**config.mk**
```make
export PLATFORM = asap7
export DESIGN_NAME = addsub_arbiter
export DESIGN_NICKNAME = d
export VERILOG_FILES = /design/src/rtl/addsub_pkg.sv /design/src/rtl/rr_arbiter2.sv /design/src/rtl/sumador_restador.sv /design/src/rtl/addsub_arbiter.sv
export SDC_FILE = /design/constraint.sdc
export NUM_CORES = 1
export LEC_CHECK = 0
export BUFFER_PORTS_ARGS = -buffer_cell BUFx2_ASAP7_75t_R
export CORE_MARGIN = 2
export CORE_UTILIZATION = 58
export CORNER = BC
export CTS_CLUSTER_DIAMETER = 25
export DETAILED_ROUTE_END_ITERATION = 10
export PLACE_DENSITY_LB_ADDON = 0.2
export SYNTH_ARGS = -nofsm -noshare
export SYNTH_HDL_FRONTEND = slang
export SYNTH_SLANG_ARGS = --single-unit
```
**constraint.sdc**
```tcl
# times in ps, capacitances in fF
create_clock -name clk -period 420 [get_ports clk]
set_clock_uncertainty 20 [all_clocks]
set_input_delay 0 -clock clk [delete_from_list [all_inputs] [get_ports clk]]
set_output_delay 0 -clock clk [all_outputs]
set_load 1 [all_outputs]
```
**src/rtl/addsub_pkg.sv**
```systemverilog
// addsub_arbiter shared types: FSM state, op encoding, captured control.
// Overflow helper is used only when ADDSUB_ARB_OVF_EN is defined.
package addsub_pkg;

  typedef enum logic [1:0] {
    IDLE,
    EXEC,
    RESP
  } state_t;

  localparam logic OP_ADD = 1'b0;
  localparam logic OP_SUB = 1'b1;

  typedef struct packed {
    logic op;
    logic id;
  } ctl_t;

  // Subtract flips the sign test on b because b enters inverted.
  function automatic logic add_ovf(
    input logic op,
    input logic am,
    input logic bm,
    input logic rm
  );
    logic same;
    same = (op == OP_SUB) ? (am != bm) : (am == bm);
    return same && (rm != am);
  endfunction

endpackage

```
**src/rtl/rr_arbiter2.sv**
```systemverilog
// Two-way round-robin arbiter with its own last-grant pointer.
// Pointer resets to 1 so requester 0 wins the first contest.
module rr_arbiter2 (
  input  logic       clk,
  input  logic       rst,
  input  logic [1:0] req,
  input  logic       en,
  output logic [1:0] gnt
);

  logic last;

  always_comb begin
    gnt = 2'b00;
    if (en) begin
      if (req[0] && req[1])
        gnt = last ? 2'b01 : 2'b10;
      else if (req[0])
        gnt = 2'b01;
      else if (req[1])
        gnt = 2'b10;
    end
  end

  always_ff @(posedge clk or posedge rst) begin
    if (rst)
      last <= 1'b1;
    else if (|gnt)
      last <= gnt[1];
  end

endmodule

```
**src/rtl/sumador_restador.sv**
```systemverilog
// Shared adder/subtractor: {cout,res} = a + (s ? ~b : b) + s.
// For subtract, cout = 1 means no borrow.
module sumador_restador #(
  parameter int BITS = 4
) (
  input  logic            s,
  input  logic [BITS-1:0] a,
  input  logic [BITS-1:0] b,
  output logic [BITS-1:0] res,
  output logic            cout
);

  logic [BITS-1:0] bx;

  assign bx = s ? ~b : b;

  assign {cout, res} = {1'b0, a}
                     + {1'b0, bx}
                     + {{BITS{1'b0}}, s};

endmodule

```
**src/rtl/addsub_arbiter.sv**
```systemverilog
// Two requesters share one add/sub datapath: IDLE grant, EXEC, RESP hold.
// Define ADDSUB_ARB_OVF_EN to compute ovf; otherwise ovf is tied to 0.
module addsub_arbiter
  import addsub_pkg::*;
#(
  parameter int BITS = 4
) (
  input  logic            clk,
  input  logic            rst,
  input  logic [1:0]      req_valid,
  output logic [1:0]      req_ready,
  input  logic [1:0]      req_op,
  input  logic [BITS-1:0] req_a0,
  input  logic [BITS-1:0] req_b0,
  input  logic [BITS-1:0] req_a1,
  input  logic [BITS-1:0] req_b1,
  output logic            resp_valid,
  input  logic            resp_ready,
  output logic            resp_id,
  output logic [BITS-1:0] res,
  output logic            cout,
  output logic            ovf
);

  state_t          state;
  ctl_t            ctl;
  logic [BITS-1:0] a_q;
  logic [BITS-1:0] b_q;
  logic [1:0]      gnt;
  logic            arb_en;
  logic [BITS-1:0] sum;
  logic            co;
  logic            ov;

  // Gate on rst so nothing is handshaken while reset is held.
  assign arb_en = (state == IDLE) && !rst;

  rr_arbiter2 u_arb (
    .clk (clk),
    .rst (rst),
    .req (req_valid),
    .en  (arb_en),
    .gnt (gnt)
  );

  assign req_ready = gnt;

  sumador_restador #(
    .BITS (BITS)
  ) u_sr (
    .s    (ctl.op),
    .a    (a_q),
    .b    (b_q),
    .res  (sum),
    .cout (co)
  );

`ifdef ADDSUB_ARB_OVF_EN
  assign ov = add_ovf(ctl.op,
                      a_q[BITS-1],
                      b_q[BITS-1],
                      sum[BITS-1]);
`else
  assign ov = 1'b0;
`endif

  always_ff @(posedge clk or posedge rst) begin
    if (rst) begin
      state      <= IDLE;
      ctl        <= '0;
      a_q        <= '0;
      b_q        <= '0;
      resp_valid <= 1'b0;
      resp_id    <= 1'b0;
      res        <= '0;
      cout       <= 1'b0;
      ovf        <= 1'b0;
    end else begin
      unique case (state)
        IDLE: begin
          if (|gnt) begin
            ctl.id <= gnt[1];
            if (gnt[1]) begin
              ctl.op <= req_op[1];
              a_q    <= req_a1;
              b_q    <= req_b1;
            end else begin
              ctl.op <= req_op[0];
              a_q    <= req_a0;
              b_q    <= req_b0;
            end
            state <= EXEC;
          end
        end
        EXEC: begin
          res        <= sum;
          cout       <= co;
          ovf        <= ov;
          resp_id    <= ctl.id;
          resp_valid <= 1'b1;
          state      <= RESP;
        end
        RESP: begin
          if (resp_ready) begin
            resp_valid <= 1'b0;
            state      <= IDLE;
          end
        end
        default: state <= IDLE;
      endcase
    end
  end

endmodule

```
# [Yosys cells after proc, flatten, opt, wreduce, memory -nomap -nowiden]
# Cells that the tools add are included.
[op_classes] n_addsub=2 n_eq_ne=4 muxes=14 n_bitwise=1 n_reduce_logical=9
[ops] cell="2-bit 2-to-1 mux" n=7
[ops] cell="4-bit 2-to-1 mux" n=3
[ops] cell="2-bit one-hot mux with 3 select lines" n=1
[ops] cell="2-bit AND reduction" n=3
[ops] cell="4-bit by 4-bit adder with 5-bit output" n=1
[ops] cell="5-bit by 1-bit adder with 5-bit output" n=1
[ops] cell="4-bit inverter" n=1
[ops] cell="2-bit by 1-bit == test with 1-bit output, second input constant" n=1
[ops] cell="2-bit == test, second input constant" n=1
[ops] cell="1-bit logical AND" n=2
[ops] cell="2-bit logical NOT" n=1
[ops] cell="1-bit 2-to-1 mux" n=2
[ops] cell="2-bit by 1-bit != test with 1-bit output, second input constant" n=1
[ops] cell="2-bit != test, second input constant" n=1
[ops] cell="1-bit one-hot mux with 2 select lines" n=1
[ops] cell="2-bit nonzero test" n=1
[ops] cell="2-bit OR reduction" n=1
[ops] cell="1-bit logical NOT" n=1
[totals] regBits=20 in_bits=23

# [Depth between registers and ports, before layout]
# Gate-level depths: netlist of the first run.
[logic_depth] depth_word=7 ltp_mapped=8

# [By module]
# From an unflattened synthesis of the first run, not the netlist that was laid out.
[unflattened] cells_unflattened=149 hier_area_um2=19.085
[by_module_without_submodules] mod="addsub_arbiter" n_inst=1 cells_each=104 area_per_inst_um2=14.318 seq_area_each_um2=7.203
[by_module_without_submodules] mod="sumador_restador" n_inst=1 cells_each=35 area_per_inst_um2=3.689 seq_area_each_um2=0.000
[by_module_without_submodules] mod="rr_arbiter2" n_inst=1 cells_each=10 area_per_inst_um2=1.079 seq_area_each_um2=0.379

# [Least setup slack after synthesis of the first run]
# Ideal clock, no wire load.
[synth_path] path_kind="register -> register" from="reg a_q[0]" to="reg res[2]" arrival_ps=177.6 setup_slack_ps=207.7 path_stages_with_launch=8 path_buffers=0 path_cell_list="DFFASRHQNx1 -> INVx1 -> OA21x2 -> FAx1 -> XNOR2x2 -> XNOR2x2 -> NAND2x1 -> OA21x2"
[synth_between] elab_chain_len=2
[synth_lines] element="start, declared" line_no="addsub_arbiter.sv:27" source="logic [BITS-1:0] a_q;"
[synth_lines] element="start signal, assigned" line_no="addsub_arbiter.sv:85" source="a_q <= req_a1;"
[synth_lines] element="start signal, assigned" line_no="addsub_arbiter.sv:89" source="a_q <= req_a0;"
[synth_lines] element="4-bit by 4-bit adder with 5-bit output" line_no="sumador_restador.sv:18" source="+ {1'b0, bx}"
[synth_lines] element="5-bit by 1-bit adder with 5-bit output" line_no="sumador_restador.sv:19" source="+ {{BITS{1'b0}}, s};"
[synth_lines] element="end signal, assigned" line_no="addsub_arbiter.sv:96" source="res <= sum;"
[synth_lines] element="end, declared" line_no="addsub_arbiter.sv:20" source="output logic [BITS-1:0] res,"
# No other way between the ends.
# A chain may end at the register's enable or synchronous reset.

# [Worst setup path in the final report of the first run]
[layout_path] from="reg state[1]" to="reg b_q[1]"
[layout_between] elab_chain_len=5 elab_cells_between_ends=6 classes_between="mux: 2; reduce/logical: 4"
[layout_lines] element="start, declared" line_no="addsub_arbiter.sv:25" source="state_t state;"
[layout_lines] element="start signal, assigned" line_no="addsub_arbiter.sv:69" source="state <= IDLE;"
[layout_lines] element="start signal, assigned" line_no="addsub_arbiter.sv:92" source="state <= EXEC;"
[layout_lines] element="start signal, assigned" line_no="addsub_arbiter.sv:101" source="state <= RESP;"
[layout_lines] element="2-bit logical NOT *" line_no="addsub_arbiter.sv:36, addsub_arbiter.sv:79"
[layout_lines] element="1-bit logical AND" line_no="addsub_arbiter.sv:36" source="assign arb_en = (state == IDLE) && !rst;"
[layout_lines] element="2-bit 2-to-1 mux" line_no="rr_arbiter2.sv:15" source="if (en) begin"
[layout_lines] element="2-bit OR reduction" line_no="addsub_arbiter.sv:81" source="if (|gnt) begin"
[layout_lines] element="2-bit AND reduction (no source line)"
[layout_lines] element="end signal, assigned" line_no="addsub_arbiter.sv:86" source="b_q <= req_b1;"
[layout_lines] element="end signal, assigned" line_no="addsub_arbiter.sv:90" source="b_q <= req_b0;"
[layout_lines] element="end, declared" line_no="addsub_arbiter.sv:28" source="logic [BITS-1:0] b_q;"
# Mark *: on every way between the ends. The rest lies on a longest branch, timed or not.

==> impl_results.md, run 1 <==
- Antenna viol nets, final: 0
- Root Driver: BUFx2
- Register area: 7.58 um2
- Layout Utilization: 0.850
- 1st-iter DRT viols: 40
- Min cycle time layout: 241 ps
- RSZ-0062 raised after global routing: false
- CTS buffer count: 3
- Vias: 1588
- Crit path kind: reg -> reg
- Setup TNS: 0 ps
- Pwr Density: 18000 nW/um2
- Area growth from synthesis to layout: 38.5%
- Critical path launch point type: flip-flop
- Die height: 9.64 um
- Vias per cell: 5.93
- Largest net degree at the start of global routing: 21
- Total wire length: 444 um
- Outcome: completed
- Synth unique cells: 29
- Port Buffers: 31
- Fillers: 115
- Global-route wire length before repair: 739 um
- Reg clk slew, reported paths: 23 ps
- Clk pwr share: 0.066
- VDD IR max: 0.0113 V
- Clock tree buffer depth: 2
- Fmax: 4140 MHz
- CTS tree: done
- Critical path fanouts, max: 19
- Synthesis-stage register bit count: 20
- Largest stage delay, worst path: 57 ps
- Pin slew with the least headroom to its limit: 116 ps
- WL per Instance: 1.66 um
- WP data required: 422 ps
- Dpl hpwl: 267 um
- P_leak: 12.9 nW
- Post-synth design cell area: 18.4 um2
- Die footprint: 92.9 um2
- Sequential share of the synthesized area: 0.411
- Tcrit/Tclk final: 0.575
- Placer Congestion: 0.508
- Congestion Overflow GR: 0
- Antenna Cells: 0
- Starting Density: 0.614
- First-pass iteration count of the detailed router: 3
- Endpoint class of the critical path: flip-flop
- Slew headroom: 0.637
- CP cell instances: AND3x2 > OAI21x1 > NAND2x1 > OA21x2 > BUFx2
- Register share of total power: 0.353
- Yosys warns: 1
- Share of layout cells above drive strength 1: 0.504
- Post-Syn Instances: 135
- GRT Resource Usage Total: 0.0619
- Rows: 20
- Net Switching: 0.000173 W
- TritonCTS Sinks: 20
- Crit path DAT: 243 ps
- Final Max Slew Viols: 0
- Die Wd: 9.64 um
- Worst Path Buf+Inv: 1
- Setup-violating endpoint count in the final report: 0
- NumNets Final: 254
- Critical path's slowest cell: DFFASRHQNx1
- Area of the multi-input gates: 8.98 um2
- P_int: 0.000287 W
- # IOs: 33
- Number of global-route vias before repair: 1520
- Max cap viols: 0
- Switching share of total power: 0.376
- Share of power burned in combinational logic: 0.580
- H-tree levels: 1
- Clock Latency Late Sink: 34 ps
- Hold WC Path Type: in -> reg
- Critical path's top delay family: compound AO/OA/AOI/OAI gates
- Final hold vios: 0
- Avg Cell Area, Syn: 0.137 um2
- Drc violations: 0
- Core area: 30.0 um2
## cell type report
class	instances	area share
Multi-Input combinational cell	86	0.352
Sequential cell	20	0.297
Timing Repair Buffer	81	0.231
Tap cell	40	0.0457
Tie cell	21	0.0360
Inverter	17	0.0297
Clock buffer	3	0.00857
## flip-flops by register name, indices dropped and copies added, names as in the netlist
signal and cells:
a_q 4, b_q 4, res 4, ctl 2
state 2, cout 1, resp_id 1, resp_valid 1
u_arb.last 1
## tightest hold or removal path, delay by kind of cell
family	cells	cell delay [ps]
compound gates	2	24
buf+inv	4	47
## final timing paths
check                           slack [ps]    endpoint  startpoint  cells after the start
min in group asynchronous                7      res[0]         rst                      6
worst max-delay path                   179      b_q[1]    state[1]                      5
worst min-delay path                     3  resp_valid  resp_ready                      6
worst min register to register          22      ctl[0]      ctl[0]                      1
max in group asynchronous              337  u_arb.last         rst                      6
worst max register to register         179      b_q[1]    state[1]                      5
## stage by stage
stage	worst slack [ps]	cell area, um2	instances	hold slack [ps]	power (W)
6_report	179	25.5	268	3.02	0.000459
5_1_grt	173	25.5	268	2.38	0.000476
4_1_cts	183	25.5	268	0.862	0.000454
3_5_place_dp	185	21.7	215	-5.32	0.000396
3_3_place_gp	188	21.7	215	-5.69	0.000391
2_1_floorplan	208	19.3	154	-21.3	0.000375
## placed cells by master, fill, tap and decap left out
cell / netlist / routed
AO221x1: 1 / 1
BUFx2: 2 / 84
INVx1: 16 / 16
TIELOx1: 1 / 1
OR4x2: 1 / 1
INVx2: 1 / 1
OA222x2: 1 / 1
AND2x2: 2 / 2
XNOR2x1: 3 / 3
OA211x2: 2 / 2
OA22x2: 1 / 1
XOR2x2: 1 / 1
AO22x1: 1 / 1
OR4x1: 1 / 1
FAx1: 1 / 1
AND3x2: 2 / 2
AOI21x1: 3 / 3
NAND2x1: 18 / 18
OR2x2: 1 / 1
OR3x1: 1 / 1
OA21x2: 17 / 17
DFFASRHQNx1: 20 / 20
XNOR2x2: 2 / 2
AND3x1: 10 / 10
AO21x1: 12 / 12
OAI21x1: 5 / 5
TIEHIx1: 1 / 20
## power by group through the flow
stage	clock [W]	sequential (W)	combinational (W)
3_3_place_gp	0	0.000162	0.000229
2_1_floorplan	0	0.000147	0.000228
4_1_cts	0.0000305	0.000161	0.000262
6_report	0.0000304	0.000162	0.000266
3_5_place_dp	0	0.000164	0.000232
5_1_grt	0.0000327	0.000165	0.000279
## cell families (layout without fill, tap and decap cells)
group / count (synthesis) / count (layout) / synth area share
XOR/XNOR: 6 / 6 / 0.0546
AND/OR/NAND/NOR: 36 / 36 / 0.175
AO/OA/AOI/OAI: 43 / 43 / 0.247
other: 2 / 21 / 0.00475
buffers and inverters: 27 / 101 / 0.0965
flip-flops: 20 / 20 / 0.411
adder cells (fa/ha/maj): 1 / 1 / 0.0111
## what timing repair did
item                                    CTS  global route
endpoints found under the hold margin    34             0
hold buffers                             50             0
resized for setup                         0             0
endpoints found under the setup margin    0             0
setup buffers                             0             0
## Yosys cell counts
cell type	number	area, um2
DFFASRHQNx1	20	7.58
NAND2x1	18	1.57
OA21x2	17	1.74
INVx1	16	0.700
AO21x1	12	1.05
AND3x1	10	0.875
BUFx3	5	0.437
OAI21x1	5	0.583
AOI21x1	3	0.350
BUFx6f	3	0.437
XNOR2x1	3	0.525
AND2x2	2	0.175
AND3x2	2	0.204
BUFx2	2	0.146
OA211x2	2	0.233
XNOR2x2	2	0.321
AO221x1	1	0.146
AO22x1	1	0.131
FAx1	1	0.204
INVx2	1	0.0583
OA222x2	1	0.175
OA22x2	1	0.146
OR2x2	1	0.0875
OR3x1	1	0.0875
OR4x1	1	0.102
OR4x2	1	0.117
TIEHIx1	1	0.0437
TIELOx1	1	0.0437
XOR2x2	1	0.160
## metal layers
metal / part of all wire / wire [um] / vias up / GRT usage
M5: 0.025 / 11 / 0 / 0.0186
M2: 0.32 / 144 / 846 / 0.126
M7: 0 / 0 / - / 0
M1: - / - / 604 / -
M3: 0.50 / 223 / 127 / 0.128
M6: 0 / 0 / 0 / 0
M4: 0.15 / 65 / 11 / 0.0286
Note: power is estimated with default switching activity, not from simulation.
==> inputs of run 2 (changes only) <==
- CORE_UTILIZATION: 58 -> 54
- clock period: 420 -> 240 ps (I/O delays scaled with it)
==> run 2 against run 1 <==
  * Via count decreased by 0.63%
  * Routed wire length decreased by 4.7%
  * Combinational power increased by 86%
  * Hold slack got worse by 1.1 ps
  * Non-clock buffer count increased by 9
  * First-iteration DRC count decreased by 48%
  * Sequential power increased by 66%
  * Global-route usage decreased by 0.95 points
  * Utilization decreased by 3.9 points
  * Critical endpoint is now b_q[2]
  * Largest power group unchanged
==> impl_results.md, run 2 (synthesized netlist as in run 1, its figures left out) <==
- Gr busiest metal: M3 (unchanged)
- M2 GRT Util: 0.0997 (was 0.126)
- Vias per cell: 5.64 (was 5.93)
- GRT M4 Usage: 0.0243 (was 0.0286)
- Clk pwr share: 0.088 (was 0.066)
- NumNets Final: 263 (was 254)
- Outcome: completed (unchanged)
- Final Max Slew Viols: 0 (unchanged)
- Die Wd: 9.84 um (was 9.64 um)
- Share of layout cells above drive strength 1: 0.525 (was 0.504)
- R2r setup slk: 13 ps (was 179 ps)
- Setup-violating endpoint count in the final report: 0 (unchanged)
- Core area: 32.8 um2 (was 30.0 um2)
- Placer Congestion: 0.486 (was 0.508)
- Slew headroom: 0.768 (was 0.637)
- Dpl cell area: 22.1 um2 (was 21.7 um2)
- Register share of total power: 0.322 (was 0.353)
- Most frequent cells in the layout: BUFx2, DFFASRHQNx1, TIEHIx1 (unchanged)
- CTS buffer count: 3 (unchanged)
- Layout Utilization: 0.811 (was 0.850)
- Dpl hpwl: 272 um (was 267 um)
- RSZ-0062 raised after global routing: false (unchanged)
- Area growth from synthesis to layout: 44.1% (was 38.5%)
- Congestion Overflow GR: 0 (unchanged)
- Share of power burned in combinational logic: 0.590 (was 0.580)
- Number of gates resized after cts: 0 (unchanged)
- WL M4: 58 um (was 65 um)
- Antenna viol nets, final: 0 (unchanged)
- Min cycle time layout: 227 ps (was 241 ps)
- Port Buffers: 31 (unchanged)
- Switching share of total power: 0.361 (was 0.376)
- Fmax: 4410 MHz (was 4140 MHz)
- Largest regs: a_q (4), b_q (4), res (4) (unchanged)
- Clock Latency Late Sink: 34 ps (about the same)
- Rows: 21 (was 20)
- Pwr Density: 31500 nW/um2 (was 18000 nW/um2)
- Post-layout instance area: 26.6 um2 (was 25.5 um2)
- Global-route wire length before repair: 685 um (was 739 um)
- Reg clk slew, reported paths: 23 ps (about the same)
- P_leak: 13.8 nW (was 12.9 nW)
- Setup TNS: 0 ps (unchanged)
- Hold WC Path Type: in -> reg (unchanged)
- Total wire length: 423 um (was 444 um)
- Die footprint: 96.8 um2 (was 92.9 um2)
- Starting Density: 0.563 (was 0.614)
- GRT Resource Usage Total: 0.0524 (was 0.0619)
- Crit path DAT: 229 ps (was 243 ps)
- Number of global-route vias before repair: 1518 (was 1520)
- TritonCTS Sinks: 20 (unchanged)
- Largest net degree at the start of global routing: 20 (was 21)
- Critical path launch point type: flip-flop (unchanged)
- GR Util M3: 0.111 (was 0.128)
- Max cap viols: 0 (unchanged)
- WL per Instance: 1.51 um (was 1.66 um)
- Die height: 9.84 um (was 9.64 um)
- Endpoint class of the critical path: flip-flop (unchanged)
- First-pass iteration count of the detailed router: 4 (was 3)
- Clock tree buffer depth: 2 (unchanged)
- Net Switching: 0.000302 W (was 0.000173 W)
- Pin slew with the least headroom to its limit: 74.3 ps (was 116 ps)
- WP data required: 243 ps (was 422 ps)
- Crit path kind: reg -> reg (unchanged)
- M2 WL: 135 um (was 144 um)
- P_int: 0.000534 W (was 0.000287 W)
- Root Driver: BUFx2 (unchanged)
- Vias: 1578 (was 1588)
- VDD IR max: 0.0191 V (was 0.0113 V)
- Final hold vios: 0 (unchanged)
- Most common cell after layout, fill and taps aside: BUFx2 (unchanged)
- Tcrit/Tclk final: 0.945 (was 0.575)
- H-tree levels: 1 (unchanged)
- Antenna Cells: 0 (unchanged)
- M3 WL: 214 um (was 223 um)
- 1st-iter DRT viols: 21 (was 40)
- WHS: 1.88 ps (was 3.02 ps)
- Critical path fanouts, max: 12 (was 19)
- CTS tree: done (unchanged)
- # IOs: 33 (unchanged)
- Drc violations: 0 (unchanged)
## run 2: cell types whose count changed in the layout (fill, tap and decap cells not counted)
| cell | change |
|---|---|
| BUFx3 | +5 |
| BUFx8 | +1 |
| BUFx2 | +3 |
| BUFx6f | +1 |
## run 2: layer usage
layer,share of wire,up-vias
M3,0.51,105
M5,0.033,0
M7,0,-
M1,-,621
M2,0.32,839
M4,0.14,13
M6,0,0
## run 2: metrics by stage
step                total power [W]  setup slack (ps)  std cells
detailed placement         0.000704              19.9        221
floorplan                  0.000657              27.7        154
global route               0.000864              9.32        280
global placement           0.000697              24.6        221
CTS                        0.000826              9.10        276
finish                     0.000837              13.3        280
## run 2: critical path, cell delays in order, from the launching register on
cell and delay [ps]:
DFFASRHQNx1 56, AND3x2 29, NAND2x1 44, AO21x1 22
BUFx2 14, OA21x2 15, BUFx2 12
## run 2: power by group through the flow
| stage | Sequential (W) | Combinational, W | Clock, W |
|---|---|---|---|
| finish | 0.000269 | 0.000494 | 0.0000732 |
| global route | 0.000273 | 0.000514 | 0.0000777 |
| CTS | 0.000269 | 0.000484 | 0.0000742 |
| detailed placement | 0.000273 | 0.000431 | 0 |
| global placement | 0.000271 | 0.000426 | 0 |
| floorplan | 0.000258 | 0.000399 | 0 |
## run 2: repair_timing
item,in CTS,in global routing
setup endpoints to repair,0,6
hold endpoints to repair,34,1
hold buffers,51,2
setup buffers,0,2
## run 2: final timing paths
| kind | startpoint | end | cells after the start |
|---|---|---|---|
| setup / recovery | state[1] | b_q[2] | 6 |
| max in group asynchronous | rst | state[1] | 8 |
| hold / removal | resp_ready | resp_valid | 6 |
| setup reg to reg | state[1] | b_q[2] | 6 |
| hold reg to reg | ctl[0] | ctl[0] | 1 |
| min in group asynchronous | rst | a_q[0] | 7 |
## run 2: layout make-up
type / instances / area [um2]
fillers: 144 / 6.20
clock buffers: 4 / 0.394
repair buffers: 90 / 6.71
tie cells: 21 / 0.919
multi-input cells: 86 / 8.98
well taps: 42 / 1.22
flip-flops and latches: 20 / 7.58
inverters: 17 / 0.758
==> inputs of run 3 (changes only) <==
- CORE_UTILIZATION: 54 -> 50
==> run 3 against run 2 <==
  * Combinational power down 1%
  * Sequential share of layout area up 0.51 points
  * Global-route usage down 0.44 points
  * Maximum frequency up 1.5%
  * First-iteration DRC count up 43%
  * Total power down 3.5%
  * Routed wire length down 11%
  * Critical path type unchanged
  * Largest cell class unchanged
==> impl_results.md, run 3 (synthesized netlist as in run 1, its figures left out) <==
- Outcome: completed (unchanged)
- Placer Congestion: 0.486 (about the same)
- NumNets Final: 260 (was 263)
- Share of layout cells above drive strength 1: 0.517 (was 0.525)
- CTS tree: done (unchanged)
- Most frequent cells in the layout: BUFx2, DFFASRHQNx1, TIEHIx1 (unchanged)
- Critical path launch point type: flip-flop (unchanged)
- # IOs: 33 (unchanged)
- Vias per cell: 5.28 (was 5.64)
- RSZ-0062 raised after global routing: false (unchanged)
- Pwr Density: 30900 nW/um2 (was 31500 nW/um2)
- Vias: 1456 (was 1578)
- Layout Utilization: 0.768 (was 0.811)
- Fillers: 180 (was 144)
- Final hold vios: 0 (unchanged)
- Congestion Overflow GR: 0 (unchanged)
- Register area: 7.58 um2 (unchanged)
- Min cycle time layout: 223 ps (was 227 ps)
- GRT Resource Usage Total: 0.0479 (was 0.0524)
- Core area: 34.0 um2 (was 32.8 um2)
- Number of global-route vias before repair: 1449 (was 1518)
- Largest regs: a_q (4), b_q (4), res (4) (unchanged)
- Most common cell after layout, fill and taps aside: BUFx2 (unchanged)
- Largest net degree at the start of global routing: 21 (was 20)
- Crit path kind: reg -> reg (unchanged)
- Reg clk slew, reported paths: 23 ps (about the same)
- Tcrit/Tclk final: 0.931 (was 0.945)
- Post-layout instance area: 26.1 um2 (was 26.6 um2)
- Global-route wire length before repair: 640 um (was 685 um)
- H-tree levels: 1 (unchanged)
- Post-placement setup slack: 20.8 ps (was 19.9 ps)
- CTS buffer count: 3 (unchanged)
- Setup-violating endpoint count in the final report: 0 (unchanged)
- Pin slew with the least headroom to its limit: 71.8 ps (was 74.3 ps)
- Inst Count DP: 222 (was 221)
- Starting Density: 0.542 (was 0.563)
- Fmax: 4480 MHz (was 4410 MHz)
- 1st-iter DRT viols: 30 (was 21)
- Antenna Cells: 0 (unchanged)
- WL M4: 37 um (was 58 um)
- Setup Buffers After CTS: 0 (unchanged)
- Slew headroom: 0.776 (was 0.768)
- WL per Instance: 1.37 um (was 1.51 um)
- Root Driver: BUFx2 (unchanged)
- Antenna viol nets, final: 0 (unchanged)
- Clock tree buffer depth: 2 (unchanged)
- Clock Latency Late Sink: 33 ps (was 34 ps)
- First-pass iteration count of the detailed router: 3 (was 4)
- Rows: 21 (unchanged)
- Endpoint class of the critical path: flip-flop (unchanged)
- Area growth from synthesis to layout: 41.6% (was 44.1%)
- Crit path DAT: 225 ps (was 229 ps)
- P_leak: 13.3 nW (was 13.8 nW)
- Die Wd: 10.1 um (was 9.84 um)
- Post-route insts no fill: 276 (was 280)
- VDD IR max: 0.00793 V (was 0.0191 V)
- Hold WC Path Type: in -> reg (unchanged)
- Dpl hpwl: 285 um (was 272 um)
- Port Buffers: 31 (unchanged)
- Die height: 10.1 um (was 9.84 um)
- M2 WL: 132 um (was 135 um)
- Max cap viols: 0 (unchanged)
- Drc violations: 0 (unchanged)
- Top sig layer: M5 (unchanged)
- TritonCTS Sinks: 20 (unchanged)
- Area of the multi-input gates: 8.98 um2 (unchanged)
- Dpl cell area: 22.2 um2 (was 22.1 um2)
- WP data required: 242 ps (was 243 ps)
- Final Max Slew Viols: 0 (unchanged)
- Setup TNS: 0 ps (unchanged)
- Fin worst setup slack: 16.7 ps (was 13.3 ps)
- M3 WL: 200 um (was 214 um)
- Critical path fanouts, max: 12 (unchanged)
- Total wire length: 378 um (was 423 um)
- Die footprint: 101 um2 (was 96.8 um2)
[run 3: critical path: stages, from the launching register on]
cell and delay, ps:
DFFASRHQNx1 55, AND3x2 29, NAND2x1 43, AO21x1 21, BUFx2 13, OA21x2 14, BUFx2 13
[run 3: report_power, final]
part / leakage [nW] / internal, W / switching (W)
clock: 0.130 / 0.0000171 / 0.0000354
sequential: 2.42 / 0.000210 / 0.0000564
combinational: 10.8 / 0.000285 / 0.000204
total: 13.3 / 0.000512 / 0.000296
[run 3: what timing repair did]
action | in CTS | in global routing
gates resized for setup | 0 | 0
endpoints found under the hold margin | 34 | 2
hold buffers | 50 | 1
[run 3: final cells by class]
type,count,share of cell area
multi-input cells,86,0.344
tie cells,21,0.0352
well taps,42,0.0469
inverters,17,0.0291
repair buffers,87,0.246
clock buffers,3,0.00838
flip-flops and latches,20,0.291
[run 3: worst paths after layout]
| check | cells past startpoint | slack [ps] | endpoint | from |
|---|---|---|---|---|
| worst max-delay path | 6 | 17 | a_q[0] | state[1] |
| worst min-delay path | 6 | 3 | b_q[1] | req_b1[1] |
| worst max register to register | 6 | 17 | a_q[0] | state[1] |
| worst min register to register | 1 | 21 | ctl[0] | ctl[0] |
| max in group asynchronous | 7 | 158 | u_arb.last | rst |
| min in group asynchronous | 7 | 11 | res[1] | rst |
[run 3: metal layers]
metal  vias up  global-route usage
M1         615                   -
M2         765              0.0845
M3          65               0.109
M4          11              0.0229
M5           0              0.0149
M6           0                   0
M7           -                   0
[run 3: per-stage QoR]
step	total power, W	hold WS, ps
floorplan	0.000657	-21.3
global placement	0.000698	-1.30
detailed placement	0.000707	-0.559
CTS	0.000809	0.202
global route	0.000838	3.00
finish	0.000808	2.99
